===== src/rtl/rocket_axi_mem_xbar.sv =====
// rtl/rocket_axi_mem_xbar.sv - AXI4 slave terminating into NUM_CH base/mask-decoded memory request ports
module rocket_axi_mem_xbar #(
    parameter int ID_WIDTH   = 4,
    parameter int ADDR_WIDTH = 32,
    parameter int DATA_WIDTH = 64,
    parameter int NUM_CH     = 2,
    parameter logic [NUM_CH*ADDR_WIDTH-1:0] CH_BASE = '0,
    parameter logic [NUM_CH*ADDR_WIDTH-1:0] CH_MASK = '0
) (
    input  logic                       clock,
    input  logic                       reset_wire_reset,
    input  logic                       axi_aw_valid,
    output logic                       axi_aw_ready,
    input  logic [ID_WIDTH-1:0]        axi_aw_id,
    input  logic [ADDR_WIDTH-1:0]      axi_aw_addr,
    input  logic [7:0]                 axi_aw_len,
    input  logic [2:0]                 axi_aw_size,
    input  logic [1:0]                 axi_aw_burst,
    input  logic                       axi_aw_lock,
    input  logic [3:0]                 axi_aw_cache,
    input  logic [2:0]                 axi_aw_prot,
    input  logic [3:0]                 axi_aw_qos,
    input  logic                       axi_w_valid,
    output logic                       axi_w_ready,
    input  logic [DATA_WIDTH-1:0]      axi_w_data,
    input  logic [DATA_WIDTH/8-1:0]    axi_w_strb,
    input  logic                       axi_w_last,
    output logic                       axi_b_valid,
    input  logic                       axi_b_ready,
    output logic [ID_WIDTH-1:0]        axi_b_id,
    output logic [1:0]                 axi_b_resp,
    input  logic                       axi_ar_valid,
    output logic                       axi_ar_ready,
    input  logic [ID_WIDTH-1:0]        axi_ar_id,
    input  logic [ADDR_WIDTH-1:0]      axi_ar_addr,
    input  logic [7:0]                 axi_ar_len,
    input  logic [2:0]                 axi_ar_size,
    input  logic [1:0]                 axi_ar_burst,
    input  logic                       axi_ar_lock,
    input  logic [3:0]                 axi_ar_cache,
    input  logic [2:0]                 axi_ar_prot,
    input  logic [3:0]                 axi_ar_qos,
    output logic                       axi_r_valid,
    input  logic                       axi_r_ready,
    output logic [ID_WIDTH-1:0]        axi_r_id,
    output logic [DATA_WIDTH-1:0]      axi_r_data,
    output logic [1:0]                 axi_r_resp,
    output logic                       axi_r_last,
    output logic [NUM_CH-1:0]          mem_req_o,
    output logic                       mem_we_o,
    output logic [ADDR_WIDTH-1:0]      mem_addr_o,
    output logic [DATA_WIDTH/8-1:0]    mem_strb_o,
    output logic [DATA_WIDTH-1:0]      mem_data_o,
    input  logic [NUM_CH*DATA_WIDTH-1:0] mem_data_i
);
    localparam int STRB_W = DATA_WIDTH / 8;
    localparam int LG_BYTES = $clog2(STRB_W);

    typedef enum logic [2:0] {S_IDLE, S_RD_REQ, S_RD_CAP, S_RD_RESP, S_WR_DATA, S_WR_RESP} state_t;

    state_t                  state_q;
    logic                    last_rd_q;
    logic [ID_WIDTH-1:0]     id_q;
    logic [ADDR_WIDTH-1:0]   addr_q, addr_d;
    logic [7:0]              len_q, beat_q;
    logic [2:0]              size_q;
    logic [1:0]              burst_q;
    logic [NUM_CH-1:0]       hit_q;
    logic                    miss_q;
    logic [DATA_WIDTH-1:0]   rdata_q, rd_sel;

    logic                    ar_grant, aw_grant, rd_req, wr_beat, mem_active;
    logic [ID_WIDTH-1:0]     acc_id;
    logic [ADDR_WIDTH-1:0]   acc_addr, step, wrap_mask, incr;
    logic [7:0]              acc_len;
    logic [2:0]              acc_size;
    logic [1:0]              acc_burst;
    logic [NUM_CH-1:0]       acc_hit;

    logic unused_ok;
    assign unused_ok = ^{axi_aw_lock, axi_aw_cache, axi_aw_prot, axi_aw_qos,
                         axi_ar_lock, axi_ar_cache, axi_ar_prot, axi_ar_qos, axi_w_last};

    // Lowest-index channel wins when several base/mask pairs match.
    function automatic logic [NUM_CH-1:0] decode(input logic [ADDR_WIDTH-1:0] a);
        logic [NUM_CH-1:0] hit;
        hit = '0;
        for (int c = NUM_CH - 1; c >= 0; c--) begin
            if ((a & CH_MASK[c*ADDR_WIDTH +: ADDR_WIDTH]) == CH_BASE[c*ADDR_WIDTH +: ADDR_WIDTH]) begin
                hit    = '0;
                hit[c] = 1'b1;
            end
        end
        return hit;
    endfunction

    // Sizes wider than the data bus behave as full-width beats.
    function automatic logic [2:0] clamp_size(input logic [2:0] s);
        return (s > 3'(LG_BYTES)) ? 3'(LG_BYTES) : s;
    endfunction

    // When both request types are pending, serve the one not served last.
    assign ar_grant = (state_q == S_IDLE) && axi_ar_valid && (!axi_aw_valid || !last_rd_q);
    assign aw_grant = (state_q == S_IDLE) && axi_aw_valid && (!axi_ar_valid || last_rd_q);
    assign axi_ar_ready = ar_grant;
    assign axi_aw_ready = aw_grant;

    // Select the fields of whichever address channel is being accepted.
    always_comb begin
        acc_id    = ar_grant ? axi_ar_id    : axi_aw_id;
        acc_addr  = ar_grant ? axi_ar_addr  : axi_aw_addr;
        acc_len   = ar_grant ? axi_ar_len   : axi_aw_len;
        acc_size  = ar_grant ? axi_ar_size  : axi_aw_size;
        acc_burst = ar_grant ? axi_ar_burst : axi_aw_burst;
        acc_hit   = decode(acc_addr);
    end

    // Next beat address: FIXED holds, WRAP folds into the (len+1)<<size window, others increment.
    always_comb begin
        step      = ADDR_WIDTH'(1) << size_q;
        wrap_mask = ((ADDR_WIDTH'(len_q) + ADDR_WIDTH'(1)) << size_q) - ADDR_WIDTH'(1);
        incr      = addr_q + step;
        case (burst_q)
            2'b00:   addr_d = addr_q;
            2'b10:   addr_d = (addr_q & ~wrap_mask) | (incr & wrap_mask);
            default: addr_d = incr;
        endcase
    end

    // Read data of the decoded channel; all zero on a miss since no hit bit is set.
    always_comb begin
        rd_sel = '0;
        for (int c = 0; c < NUM_CH; c++) begin
            if (hit_q[c]) rd_sel = rd_sel | mem_data_i[c*DATA_WIDTH +: DATA_WIDTH];
        end
    end

    assign rd_req     = (state_q == S_RD_REQ);
    assign wr_beat    = (state_q == S_WR_DATA) && axi_w_valid;
    assign mem_active = rd_req || wr_beat;
    assign mem_req_o  = mem_active ? hit_q : '0;
    assign mem_we_o   = wr_beat;
    assign mem_addr_o = mem_active ? (addr_q & ~ADDR_WIDTH'(STRB_W - 1)) : '0;
    assign mem_strb_o = wr_beat ? axi_w_strb : '0;
    assign mem_data_o = wr_beat ? axi_w_data : '0;

    assign axi_w_ready = (state_q == S_WR_DATA);
    assign axi_r_valid = (state_q == S_RD_RESP);
    assign axi_r_id    = id_q;
    assign axi_r_data  = rdata_q;
    assign axi_r_resp  = (axi_r_valid && miss_q) ? 2'b11 : 2'b00;
    assign axi_r_last  = axi_r_valid && (beat_q == len_q);
    assign axi_b_valid = (state_q == S_WR_RESP);
    assign axi_b_id    = id_q;
    assign axi_b_resp  = (axi_b_valid && miss_q) ? 2'b11 : 2'b00;

    // Transaction FSM: one burst in flight, decode latched on the first beat only.
    always_ff @(posedge clock or posedge reset_wire_reset) begin
        if (reset_wire_reset) begin
            state_q   <= S_IDLE;
            last_rd_q <= 1'b1;
            id_q      <= '0;
            addr_q    <= '0;
            len_q     <= '0;
            size_q    <= '0;
            burst_q   <= '0;
            beat_q    <= '0;
            hit_q     <= '0;
            miss_q    <= 1'b0;
            rdata_q   <= '0;
        end else begin
            case (state_q)
                S_IDLE: begin
                    if (ar_grant || aw_grant) begin
                        id_q      <= acc_id;
                        addr_q    <= acc_addr;
                        len_q     <= acc_len;
                        size_q    <= clamp_size(acc_size);
                        burst_q   <= acc_burst;
                        beat_q    <= '0;
                        hit_q     <= acc_hit;
                        miss_q    <= (acc_hit == '0);
                        last_rd_q <= ar_grant;
                        state_q   <= ar_grant ? S_RD_REQ : S_WR_DATA;
                    end
                end
                S_RD_REQ: state_q <= S_RD_CAP;
                S_RD_CAP: begin
                    rdata_q <= rd_sel;
                    state_q <= S_RD_RESP;
                end
                S_RD_RESP: begin
                    if (axi_r_ready) begin
                        addr_q <= addr_d;
                        if (beat_q == len_q) begin
                            state_q <= S_IDLE;
                        end else begin
                            beat_q  <= beat_q + 8'd1;
                            state_q <= S_RD_REQ;
                        end
                    end
                end
                S_WR_DATA: begin
                    if (axi_w_valid) begin
                        addr_q <= addr_d;
                        if (beat_q == len_q) state_q <= S_WR_RESP;
                        else beat_q <= beat_q + 8'd1;
                    end
                end
                S_WR_RESP: if (axi_b_ready) state_q <= S_IDLE;
                default:   state_q <= S_IDLE;
            endcase
        end
    end
endmodule


===== config.mk =====
export PLATFORM = asap7
export DESIGN_NAME = rocket_axi_mem_xbar
export DESIGN_NICKNAME = d
export VERILOG_FILES = /design/src/rtl/rocket_axi_mem_xbar.sv
export SDC_FILE = /design/constraint.sdc
export NUM_CORES = 1
export LEC_CHECK = 0
export BUFFER_PORTS_ARGS = -buffer_cell BUFx4_ASAP7_75t_R
export CAP_MARGIN = 20
export CORE_UTILIZATION = 48
export CORNER = TC
export CTS_BUF_LIST = BUFx4_ASAP7_75t_R BUFx8_ASAP7_75t_R BUFx16f_ASAP7_75t_R
export DETAILED_ROUTE_END_ITERATION = 6
export PLACE_DENSITY = 0.84
export SLEW_MARGIN = 20
export SYNTH_ARGS = -nofsm -noshare
export SYNTH_HDL_FRONTEND = slang
export SYNTH_SLANG_ARGS = --single-unit

===== constraint.sdc =====
# times in ps, capacitances in fF
create_clock -name clock -period 760 [get_ports clock]
set_input_delay 152 -clock clock [delete_from_list [all_inputs] [get_ports clock]]
set_output_delay 152 -clock clock [all_outputs]
set_load 0.5 [all_outputs]

==> Word level (Yosys, flattened, before mapping) <==
Cells that the tools add are included.
W data, S select, Z words.
{ "word_totals": {"regBits": 126, "latchBits": 0, "mem_bits_rw": 0, "mem_bits_ro": 0, "inputBits": 330, "word_cells": 81, "memories": 0} }
{ "op_classes": {"addsub": 4, "n_mul": 0, "div_mod_pow": 0, "n_lt_le_gt_ge": 1, "n_eq_ne": 12, "n_shift": 2, "muxes": 29, "bitwise": 4, "reduce_logical": 19} }
{ "op_table": {"columns": ["op", "count"], "rows": [
  ["$mux W32", 5],
  ["$mux W64", 2],
  ["$pmux W32 S3", 1],
  ["$and A32 B32 Y32", 2],
  ["$pmux W32 S2", 1],
  ["$mux W8", 6],
  ["$add A32 B32 Y32", 1],
  ["$not A32 Y32", 1],
  ["$or A32 B32 Y32", 1],
  ["$shl A1 B3 Y32 const A", 1],
  ["$shl A9 B3 Y32", 1],
  ["$sub A32 B1 Y32 const B", 1],
  ["$mux W3", 8],
  ["$pmux W8 S3", 1],
  ["$pmux W3 S6", 1],
  ["$add A8 B1 Y9 const B", 1],
  ["$add A8 B1 Y8 const B", 1],
  ["$eq A8 B8 Y1", 1],
  ["$ne A2 B1 Y1 const B", 4],
  ["$eq A3 B2 Y1 const B", 2],
  ["$eq A3 B3 Y1 const B", 2],
  ["$logic_and A1 B1 Y1", 6],
  ["$reduce_and A5 Y1", 1],
  ["$logic_or A1 B1 Y1", 4],
  ["other kinds (13)", 16]
]} }

==> Depth between registers and ports, before layout <==
Gate-level depths: netlist (run 1).
{ "depth": {"word_depth": 9, "mapped_depth": 11, "depth_no_buf": 9} }

==> Worst setup path before layout (run 1) <==
Ideal clock, no wire load.
{ "synth_timing": {"path_kind": "in2out", "from": "input axi_w_valid", "to": "output mem_addr_o[12]", "t_arrival_ps": 309.0, "t_required_ps": 608.0, "slack_ps": 299.0, "stages": 5, "n_path_buf": 1, "path_cell_list": "AND3x1 AO21x1 NAND2x1 BUFx2 NOR2x1"} }
{ "synth_via": {"elab_chain_len": 3} }
{ "synth_rtl": {"columns": ["element", "line", "text"], "rows": [
  ["start, declared", "23", "input logic axi_w_valid,"],
  ["$logic_and A1 B1 Y1", "139", "assign wr_beat = (state_q == S_WR_DATA) && axi_w_valid;"],
  ["$logic_or A1 B1 Y1", "140", "assign mem_active = rd_req || wr_beat;"],
  ["$mux W32", "143", "assign mem_addr_o = mem_active ? (addr_q & ~ADDR_WIDTH'(STRB_W - 1)) : '0;"],
  ["end, declared", "51", "output logic [ADDR_WIDTH-1:0] mem_addr_o,"]
]} }
No other way between the ends.

==> Final worst setup path (run 1) <==
{ "layout_timing": {"from": "register state_q[2]", "to": "output mem_addr_o[5]"} }
{ "layout_via": {"elab_chain_len": 4, "elab_cells_between_ends": 5, "classes_between": "2 x eq/ne; 1 x mux; 2 x reduce/logical"} }
{ "layout_rtl": {"columns": ["element", "line", "text"], "rows": [
  ["start, declared", "61", "state_t state_q;"],
  ["start signal, assigned", "184", "state_q <= ar_grant ? S_RD_REQ : S_WR_DATA;"],
  ["$eq A3 B3 Y1", "139", null],
  ["$logic_and A1 B1 Y1", "139", null],
  ["$logic_or A1 B1 Y1 *", "140", null],
  ["$mux W32 *", "143", null]
]} }
Every way passes the cells marked *; elsewhere a longest branch is shown, timed or not.

==> flow_summary.json, run 1 <==
{
  "status": "complete, no violations",
  "route.detailed.drc": 0,
  "coreArea_um2": 266,
  "die_h_um": 18.4,
  "whs_endpoint": "hit_q[0]",
  "wl_m4_um": 474,
  "rsz0062_at_grt": "no",
  "num_rows": 60,
  "nNetsFinal": 1874,
  "grt_pass1_vias": 11000,
  "end_kind": "output pin",
  "switchingPower_mw": 0.637,
  "cts_buffer_depth": 2,
  "swShare": 0.393,
  "r2r-end": "addr_q[15]",
  "track_usage": 0.134,
  "syn_avg_cell_area_um2": 0.122,
  "slew_headroom": 0.361,
  "wl_m2_um": 1260,
  "antenna_left": 0,
  "area_growth_syn_to_layout_pct": 41.8,
  "powerDensity_nw_per_um2": 8790,
  "max_freq_mhz": 1530,
  "final.period_utilization": 0.861,
  "worstRegToRegCells": 9,
  "p_int_mw": 0.983,
  "initial_utilization": 0.488,
  "globalRouteOverflowTotal": 0,
  "seq_area_frac_synth": 0.365,
  "wl_m3_um": 1900,
  "ys_ff_latch": 125,
  "worstHoldPathType": "register to register",
  "gp_congestion": 0.588,
  "drtPass1Iterations": 4,
  "cts_tree": "built",
  "pwr-share-clk": 0.170,
  "setup_viol": 0,
  "worst_slack_ps": 106,
  "report.final.slew_viol_count": 0,
  "crit_arrival_ps": 502,
  "antenna_cells": 0,
  "dp_slack_ps": 168,
  "cts_sinks": 125,
  "wire_per_inst_um": 2.33,
  "cts_buffers": 17,
  "synthesis.instances": 1061,
  "post_cts_resized": 0,
  "dp_hpwl_um": 3000,
  "grt_max_degree": 77,
  "combinationalPowerShare": 0.572,
  "cp-start-kind": "register",
  "via_per_inst": 7.14,
  "crit_start": "state_q[2]",
  "htree_levels": 4,
  "die_w_um": 18.4,
  "syn_area_um2": 130,
  "vdd_drop_max_mv": 3.93,
  "worstPathMaxFanout": 18,
  "first_iter_violations": 423,
  "hold_viol": 0,
  "final_common_cell": "BUFx4",
  "final_cell_mix": "BUFx4 (422), AND3x1 (196), AO21x1 (157)",
  "die_area_um2": 340,
  "fin_tns_setup_ps": 0,
  "ys_warn_count": 1,
  "worstHoldStart": "hit_q[0]",
  "insertion_delay_ps": 105,
  "port_buffers": 421,
  "vias": 12000,
  "cp.required_ps": 608,
  "critical_path_class": "register to output pin",
  "ctsHoldBuffers": 0,
  "reg2reg_setup_slack_ps": 161,
  "power_leakage_nw": 156,
  "num-fill-cells": 1390,
  "synthArstFlopShare": 1.00,
  "io_pins": 519,
  "synth_ff_type": "DFFASRHQNx1",
  "worstMarginPinSlew_ps": 204,
  "skew_ps": 6.77,
  "worst_hold_path.num_cells": 1,
  "yosysUniqueCellTypes": 36,
  "synth_area_leaders": "DFFASRHQNx1 (36%), AND3x1 (13%), AO21x1 (11%)",
  "cap_violations": 0,
  "timing.rr.start": "state_q[0]",
  "layout-drive-gt1-share": 0.374,
  "finalCriticalPeriod_ps": 654,
  "synth_top_cell_area_share": 0.365,
  "seqPwrFrac": 0.258,
  "drt-total-wl_um": 3900,
  "grt_first_pass_wirelength_um": 5910,
  "yosysTopAreaCell": "DFFASRHQNx1",
  "clk_pin_slew_worst_paths_ps": 14,
  "clockRootBuffer": "BUFx4",
  "post_cts.repair.setup_buffers": 0
}
## synthesized netlist by cell type, types with 3 or more instances
library cell	n
AND3x1	196
AO21x1	157
INVx1	127
DFFASRHQNx1	125
BUFx2	98
NAND2x1	56
NOR2x1	39
OR3x1	29
OA21x2	28
AOI21x1	26
AND2x2	21
AO32x1	20
OA211x2	20
XNOR2x2	17
OAI21x1	15
OR2x2	14
OR4x1	11
AND4x1	8
XOR2x2	7
AOI22x1	6
OR5x1	6
AO221x1	5
AO22x1	4
AOI211x1	3
AOI221x1	3
BUFx3	3
NAND3x1	3
NOR3x1	3
OA31x2	3
## how the worst max path moves through the flow
stage                    end  cells past startpoint  slack (ps)
3_3_place_gp   mem_addr_o[6]                      6         172
5_1_grt        mem_addr_o[6]                      6          89
4_1_cts        mem_addr_o[5]                      6         113
3_5_place_dp   mem_addr_o[5]                      6         168
2_1_floorplan      last_rd_q                      1         132
6_report       mem_addr_o[5]                      6         106
## layer usage
metal / up-vias / global-route usage / share of wire
M7: - / 0 / 0
M6: 0 / 0 / 0
M5: 2 / 0.0550 / 0.069
M4: 263 / 0.0453 / 0.12
M3: 959 / 0.274 / 0.49
M2: 6283 / 0.285 / 0.32
M1: 4475 / - / -
## power by group through the flow
stage / Sequential (mW) / Combinational [mW] / Clock [mW]
finish: 0.418 / 0.927 / 0.275
global route: 0.424 / 0.967 / 0.283
CTS: 0.417 / 0.921 / 0.276
detailed placement: 0.421 / 0.916 / 0
global placement: 0.420 / 0.907 / 0
floorplan: 0.387 / 0.721 / 0
## metrics by stage
| stage | total power [mW] | hold slack [ps] | utilization | instances | instance area, µm² |
|---|---|---|---|---|---|
| 2_1_floorplan | 1.11 | 53.9 | - | 1192 | 136 |
| 3_3_place_gp | 1.33 | 58.2 | 0.660 | 1643 | 176 |
| 3_5_place_dp | 1.34 | 58.4 | 0.660 | 1643 | 176 |
| 4_1_cts | 1.61 | 58.9 | 0.692 | 1675 | 184 |
| 5_1_grt | 1.67 | 59.7 | 0.693 | 1677 | 184 |
| 6_report | 1.62 | 58.4 | 0.693 | 1677 | 184 |
## registers in the layout (all words and copies together), names as in the netlist
register	flops
size_q	2
hit_q	1
burst_q	2
state_q	3
beat_q	8
last_rd_q	1
len_q	8
axi_r_data	64
axi_b_id	4
addr_q	32
## critical path, stage by stage, from the launching register on
cell	delay [ps]
DFFASRHQNx1	85
INVx1	38
AND3x1	26
AO21x1	56
NAND2x1	118
NOR2x1	29
BUFx4	35
## logic make-up after synthesis
kind of cell,synth area share
DFF,0.365
xor gates and xnor gates,0.0296
buffers and inverters,0.101
AOI/OAI and AO/OA,0.235
and+or+nand+nor,0.269
other,0.000674
## final cells by class
| class | instances | area (µm²) | area share |
|---|---|---|---|
| Timing Repair Buffer | 435 | 44.3 | 0.241 |
| Sequential cell | 125 | 47.4 | 0.257 |
| Inverter | 127 | 5.60 | 0.0304 |
| Tie cell | 133 | 5.82 | 0.0316 |
| Clock inverter | 14 | 2.92 | 0.0158 |
| Clock buffer | 18 | 5.41 | 0.0294 |
| Tap cell | 120 | 3.50 | 0.0190 |
| Multi-Input combinational cell | 705 | 69.3 | 0.376 |
Power figures use the tool's default switching activity.
==> inputs of run 2 (changes only) <==
--- a/config.mk
+++ b/config.mk
@@ -11,6 +11,7 @@
 export CORNER = TC
 export CTS_BUF_LIST = BUFx4_ASAP7_75t_R BUFx8_ASAP7_75t_R BUFx16f_ASAP7_75t_R
 export DETAILED_ROUTE_END_ITERATION = 6
+export MAX_ROUTING_LAYER = M5
 export PLACE_DENSITY = 0.84
 export SLEW_MARGIN = 20
 export SYNTH_ARGS = -nofsm -noshare
==> flow_summary.json, run 2 (synthesized netlist as in run 1, its figures left out) <==
{
  "power_leakage_nw": 156,
  "dp_hpwl_um": 3000,
  "worstPathMaxFanout": 18,
  "final.period_utilization": 0.854,
  "worstMarginPinSlew_ps": 247,
  "setup_viol": 0,
  "worstRegToRegCells": 9,
  "path_delay_family": "simple AND/OR/NAND/NOR gates",
  "cts_tree": "built",
  "swShare": 0.393,
  "crit_chain": "INVx1, AND3x1, AO21x1, NAND2x1, NOR2x1, BUFx4",
  "finalCriticalPeriod_ps": 649,
  "die_h_um": 18.4,
  "worst_slack_ps": 111,
  "crit_arrival_ps": 497,
  "globalRouteOverflowTotal": 0,
  "io_pins": 519,
  "switchingPower_mw": 0.634,
  "path_buf_inv": 2,
  "initial_utilization": 0.488,
  "combinationalPowerShare": 0.575,
  "timing.rr.start": "state_q[0]",
  "port_buffers": 421,
  "rsz0062_at_grt": "no",
  "dp_cells": 1643,
  "max_freq_mhz": 1540,
  "largest_register_ffs": 64,
  "pwr-share-clk": 0.166,
  "slowest_delay_ps": 117,
  "critical_path_class": "register to output pin",
  "track_usage": 0.176,
  "final_cells": 1677,
  "via_per_inst": 7.19,
  "final_cell_mix": "BUFx4 (423), AND3x1 (196), AO21x1 (157)",
  "post_cts_resized": 0,
  "cts_buffer_depth": 2,
  "reg2reg_setup_slack_ps": 162,
  "hold_viol": 0,
  "status": "complete, no violations",
  "end_kind": "output pin",
  "grt_pass1_vias": 11000,
  "worstHoldStart": "axi_b_id[3]",
  "ctsHoldBuffers": 0,
  "r2r-end": "addr_q[31]",
  "fin_tns_setup_ps": 0,
  "antenna_left": 0,
  "drtPass1Iterations": 4,
  "wire_per_inst_um": 2.32,
  "report.final.slew_viol_count": 0,
  "layout-drive-gt1-share": 0.374,
  "whs_endpoint": "axi_b_id[3]",
  "worstHoldPathType": "register to register",
  "dp_slack_ps": 170,
  "htree_levels": 4,
  "insertion_delay_ps": 107,
  "cap_violations": 0,
  "slowest_stage": "NAND2x1",
  "worst_hold_path.num_cells": 1,
  "place_area_um2": 176,
  "slew_headroom": 0.229,
  "cts_sinks": 125,
  "vdd_drop_max_mv": 3.60,
  "nNetsFinal": 1874,
  "cp.required_ps": 608,
  "first_iter_violations": 353,
  "clockRootBuffer": "BUFx4",
  "die_area_um2": 340,
  "powerDensity_nw_per_um2": 8810,
  "route.detailed.drc": 0,
  "coreArea_um2": 266,
  "grt_max_degree": 77,
  "post_cts.repair.setup_buffers": 0,
  "vias": 12100,
  "drt-total-wl_um": 3900,
  "crit_start": "state_q[2]",
  "final_common_cell": "BUFx4",
  "cp-start-kind": "register",
  "num_rows": 60,
  "grt_first_pass_wirelength_um": 5930,
  "cts_buffers": 17,
  "gp_congestion": 0.666,
  "clk_pin_slew_worst_paths_ps": 14,
  "seqPwrFrac": 0.259,
  "design_area_um2": 183,
  "antenna_cells": 0,
  "skew_ps": 7.87,
  "area_growth_syn_to_layout_pct": 41.1,
  "p_int_mw": 0.980,
  "die_w_um": 18.4
}
-- run 2: cell types whose count changed in the layout (fill, tap and decap cells not counted), sizes merged --
cell and delta:
CKINVDC -4, INV +4
-- run 2: worst register-to-register path, stage delays in order (launching register included) --
cell         delay [ps]
DFFASRHQNx1          90
AND3x2               92
OAI21x1              26
BUFx3                52
AO221x1              57
AO21x1               87
NOR2x1              104
OA21x2               46
NOR2x1               11
AO21x1               24
-- run 2: through the flow --
stage | power [mW] | util | hold WS (ps)
after floorplan | 1.11 | - | 53.9
after CTS | 1.61 | 0.688 | 58.9
after global routing | 1.67 | 0.689 | 60.2
final | 1.61 | 0.689 | 58.6
after detailed placement | 1.34 | 0.660 | 58.2
after global placement | 1.33 | 0.660 | 58.2
-- run 2: final cells by class --
cell class                 count  area, µm²
clock buffer                  18       5.34
timing repair buffer         435       44.3
multi-input combinational    705       69.3
inverter                     127       5.60
tap                          120       3.50
sequential                   125       47.4
clock inverter                14       1.98
tie                          133       5.82
fill                        1408       82.7
-- run 2: worst max-delay path by stage --
| stage | cells after the start | endpoint | slack, ps |
|---|---|---|---|
| 2_1_floorplan | 1 | last_rd_q | 132 |
| 3_3_place_gp | 6 | mem_addr_o[6] | 173 |
| 3_5_place_dp | 6 | mem_addr_o[12] | 170 |
| 4_1_cts | 6 | mem_addr_o[12] | 117 |
| 5_1_grt | 6 | mem_addr_o[21] | 95 |
| 6_report | 6 | mem_addr_o[3] | 111 |
-- run 2: power by group through the flow --
| stage | logic, mW | registers, mW | clock network [mW] |
|---|---|---|---|
| 6_report | 0.928 | 0.418 | 0.267 |
| 3_5_place_dp | 0.918 | 0.421 | 0 |
| 5_1_grt | 0.968 | 0.424 | 0.275 |
| 4_1_cts | 0.922 | 0.418 | 0.268 |
| 3_3_place_gp | 0.906 | 0.419 | 0 |
| 2_1_floorplan | 0.721 | 0.387 | 0 |
-- run 2: metal layers --
metal	wire length, µm	GRT usage	vias up
M3	1870	0.270	993
M1	-	-	4475
M7	0	-	-
M5	272	0.0545	0
M2	1280	0.288	6325
M4	474	0.0494	267
M6	0	-	0
==> inputs of run 3 (changes only) <==
--- a/config.mk
+++ b/config.mk
@@ -5,14 +5,16 @@
 export SDC_FILE = /design/constraint.sdc
 export NUM_CORES = 1
 export LEC_CHECK = 0
+export ABC_AREA = 1
 export BUFFER_PORTS_ARGS = -buffer_cell BUFx4_ASAP7_75t_R
 export CAP_MARGIN = 20
-export CORE_UTILIZATION = 48
+export CORE_UTILIZATION = 49
 export CORNER = TC
 export CTS_BUF_LIST = BUFx4_ASAP7_75t_R BUFx8_ASAP7_75t_R BUFx16f_ASAP7_75t_R
 export DETAILED_ROUTE_END_ITERATION = 6
 export MAX_ROUTING_LAYER = M5
 export PLACE_DENSITY = 0.84
+export SETUP_SLACK_MARGIN = 2.0
 export SLEW_MARGIN = 20
 export SYNTH_ARGS = -nofsm -noshare
 export SYNTH_HDL_FRONTEND = slang
==> flow_summary.json, run 3 <==
{
  "slowest_delay_ps": 90,
  "r2r-end": "addr_q[2]",
  "synthesis.instances": 1132,
  "die_area_um2": 350,
  "worstRegToRegCells": 11,
  "drtPass1Iterations": 4,
  "insertion_delay_ps": 110,
  "slowest_stage": "NAND2x1",
  "post_cts.repair.setup_buffers": 0,
  "synth_common_cells": "AND3x1 (158), INVx1 (154), DFFASRHQNx1 (125), AO21x1 (121), OA21x2 (77)",
  "antenna_left": 0,
  "worstMarginPinSlew_ps": 204,
  "setup_viol": 0,
  "powerDensity_nw_per_um2": 9280,
  "port_buffers": 421,
  "nNetsFinal": 1957,
  "via_per_inst": 7.08,
  "ys_warn_count": 1,
  "dp_hpwl_um": 3450,
  "worstHoldStart": "addr_q[14]",
  "grt_pass1_vias": 11500,
  "hold_viol": 0,
  "skew_ps": 11.5,
  "crit_start": "state_q[0]",
  "track_usage": 0.191,
  "cp_common_cell": "AND2x2",
  "whs_endpoint": "addr_q[14]",
  "yosysMostFrequentCell": "AND3x1",
  "seq_area_frac_synth": 0.346,
  "vias": 12500,
  "power_leakage_nw": 163,
  "syn_avg_cell_area_um2": 0.121,
  "first_iter_violations": 303,
  "worstHoldPathType": "register to register",
  "slew_headroom": 0.361,
  "cp.required_ps": 608,
  "grt_max_degree": 76,
  "num_rows": 61,
  "worstPathMaxFanout": 75,
  "coreArea_um2": 275,
  "final.period_utilization": 0.897,
  "synth_ff_type": "DFFASRHQNx1",
  "fin_util": 0.696,
  "fin_tns_setup_ps": 0,
  "die_w_um": 18.7,
  "area_growth_syn_to_layout_pct": 39.6,
  "rsz0062_at_grt": "no",
  "route.detailed.drc": 0,
  "critical_path_class": "register to output pin",
  "path_delay_family": "simple AND/OR/NAND/NOR gates",
  "worst_hold_path.num_cells": 1,
  "final_common_cell": "BUFx4",
  "yosysUniqueCellTypes": 40,
  "timing.rr.start": "state_q[2]",
  "path_buf_inv": 3,
  "cts_tree": "built",
  "finalCriticalPeriod_ps": 682,
  "drt-total-wl_um": 4360,
  "cp-start-kind": "register",
  "synth_top_cell_area_share": 0.346,
  "wire_per_inst_um": 2.47,
  "globalRouteOverflowTotal": 0,
  "reg2reg_setup_slack_ps": 219,
  "grt_first_pass_wirelength_um": 6380,
  "cap_violations": 0,
  "cts_buffers": 17,
  "final_cell_mix": "BUFx4 (422), AND3x1 (158), INVx1 (150), DFFASRHQNx1 (125), TIEHIx1 (125)",
  "die_h_um": 18.7,
  "synth_area_leaders": "DFFASRHQNx1 (35%), AND3x1 (10%), AO21x1 (7.7%)",
  "crit_chain": "NAND2x2, NOR2x1, BUFx3, AND2x2, INVx1, NAND2x1, AND2x2, BUFx4",
  "cts_sinks": 125,
  "largest_register_ffs": 64,
  "post_cts_resized": 0,
  "status": "complete, no violations",
  "report.final.slew_viol_count": 0,
  "gp_congestion": 0.678,
  "antenna_cells": 0,
  "ys_ff_latch": 125,
  "clk_pin_slew_worst_paths_ps": 14,
  "max_freq_mhz": 1470,
  "cts_buffer_depth": 2,
  "io_pins": 519,
  "crit_arrival_ps": 530,
  "ctsHoldBuffers": 0,
  "htree_levels": 4,
  "synthArstFlopShare": 1.00,
  "layout-drive-gt1-share": 0.393,
  "yosysTopAreaCell": "DFFASRHQNx1",
  "end_kind": "output pin",
  "syn_area_um2": 137,
  "clockRootBuffer": "BUFx4",
  "vdd_drop_max_mv": 4.69,
  "initial_utilization": 0.498
}
[run 3: worst max-delay path by stage]
stage                endpoint  depth (start not counted)
6_report       mem_addr_o[10]                          8
5_1_grt        mem_addr_o[31]                          8
4_1_cts        mem_addr_o[10]                          8
3_5_place_dp   mem_addr_o[10]                          6
3_3_place_gp   mem_addr_o[10]                          6
2_1_floorplan       last_rd_q                          1
[run 3: power by group]
part	leakage, nW	internal, mW	switching, mW
logic	132	0.537	0.569
clock network	10.1	0.164	0.106
registers	21.4	0.322	0.0772
[run 3: metal layers]
metal,track usage,wire [µm],vias to the layer above
M1,-,-,4623
M2,0.313,1360,6559
M3,0.292,2040,1057
M4,0.0687,704,238
M5,0.0461,244,0
M6,-,0,0
M7,-,0,-
[run 3: cells by family (layout without fill, tap and decap cells)]
group                  after synthesis  in the layout  share of synthesized area
AO/OA/AOI/OAI                      338            338                      0.259
other                                2            133                   0.000639
flip-flops                         125            125                      0.346
AND/OR/NAND/NOR                    405            405                      0.275
XOR/XNOR                            15             15                     0.0176
buffers and inverters              247            624                      0.102
[run 3: metrics by stage]
stage | hold WS [ps] | instance area (µm²) | power [mW] | worst slack [ps] | instances
6_report | 58.4 | 191 | 1.77 | 78.1 | 1762
5_1_grt | 60.0 | 191 | 1.83 | 52.0 | 1762
4_1_cts | 58.3 | 191 | 1.77 | 67.4 | 1760
3_5_place_dp | 58.4 | 183 | 1.50 | 166 | 1728
3_3_place_gp | 58.1 | 183 | 1.48 | 168 | 1728
2_1_floorplan | 53.9 | 143 | 1.25 | 132 | 1263
[run 3: layout make-up]
type / instances / area, µm²
Clock inverter: 14 / 1.95
Multi-Input combinational cell: 758 / 75.5
Inverter: 162 / 7.33
Timing Repair Buffer: 430 / 44.2
Clock buffer: 18 / 5.41
Tap cell: 122 / 3.56
Fill cell: 1447 / 83.6
Sequential cell: 125 / 47.4
Tie cell: 133 / 5.82
[run 3: worst reg2reg max path, stage delays in order, from the launching register on]
cell         delay (ps)
DFFASRHQNx1          76
INVx2                23
OR3x1                46
AND2x4               46
INVx1                83
AND3x1               44
INVx1                14
AND2x4               29
INVx1                73
AO21x1               49
NOR2x1               17
AOI22x1              16
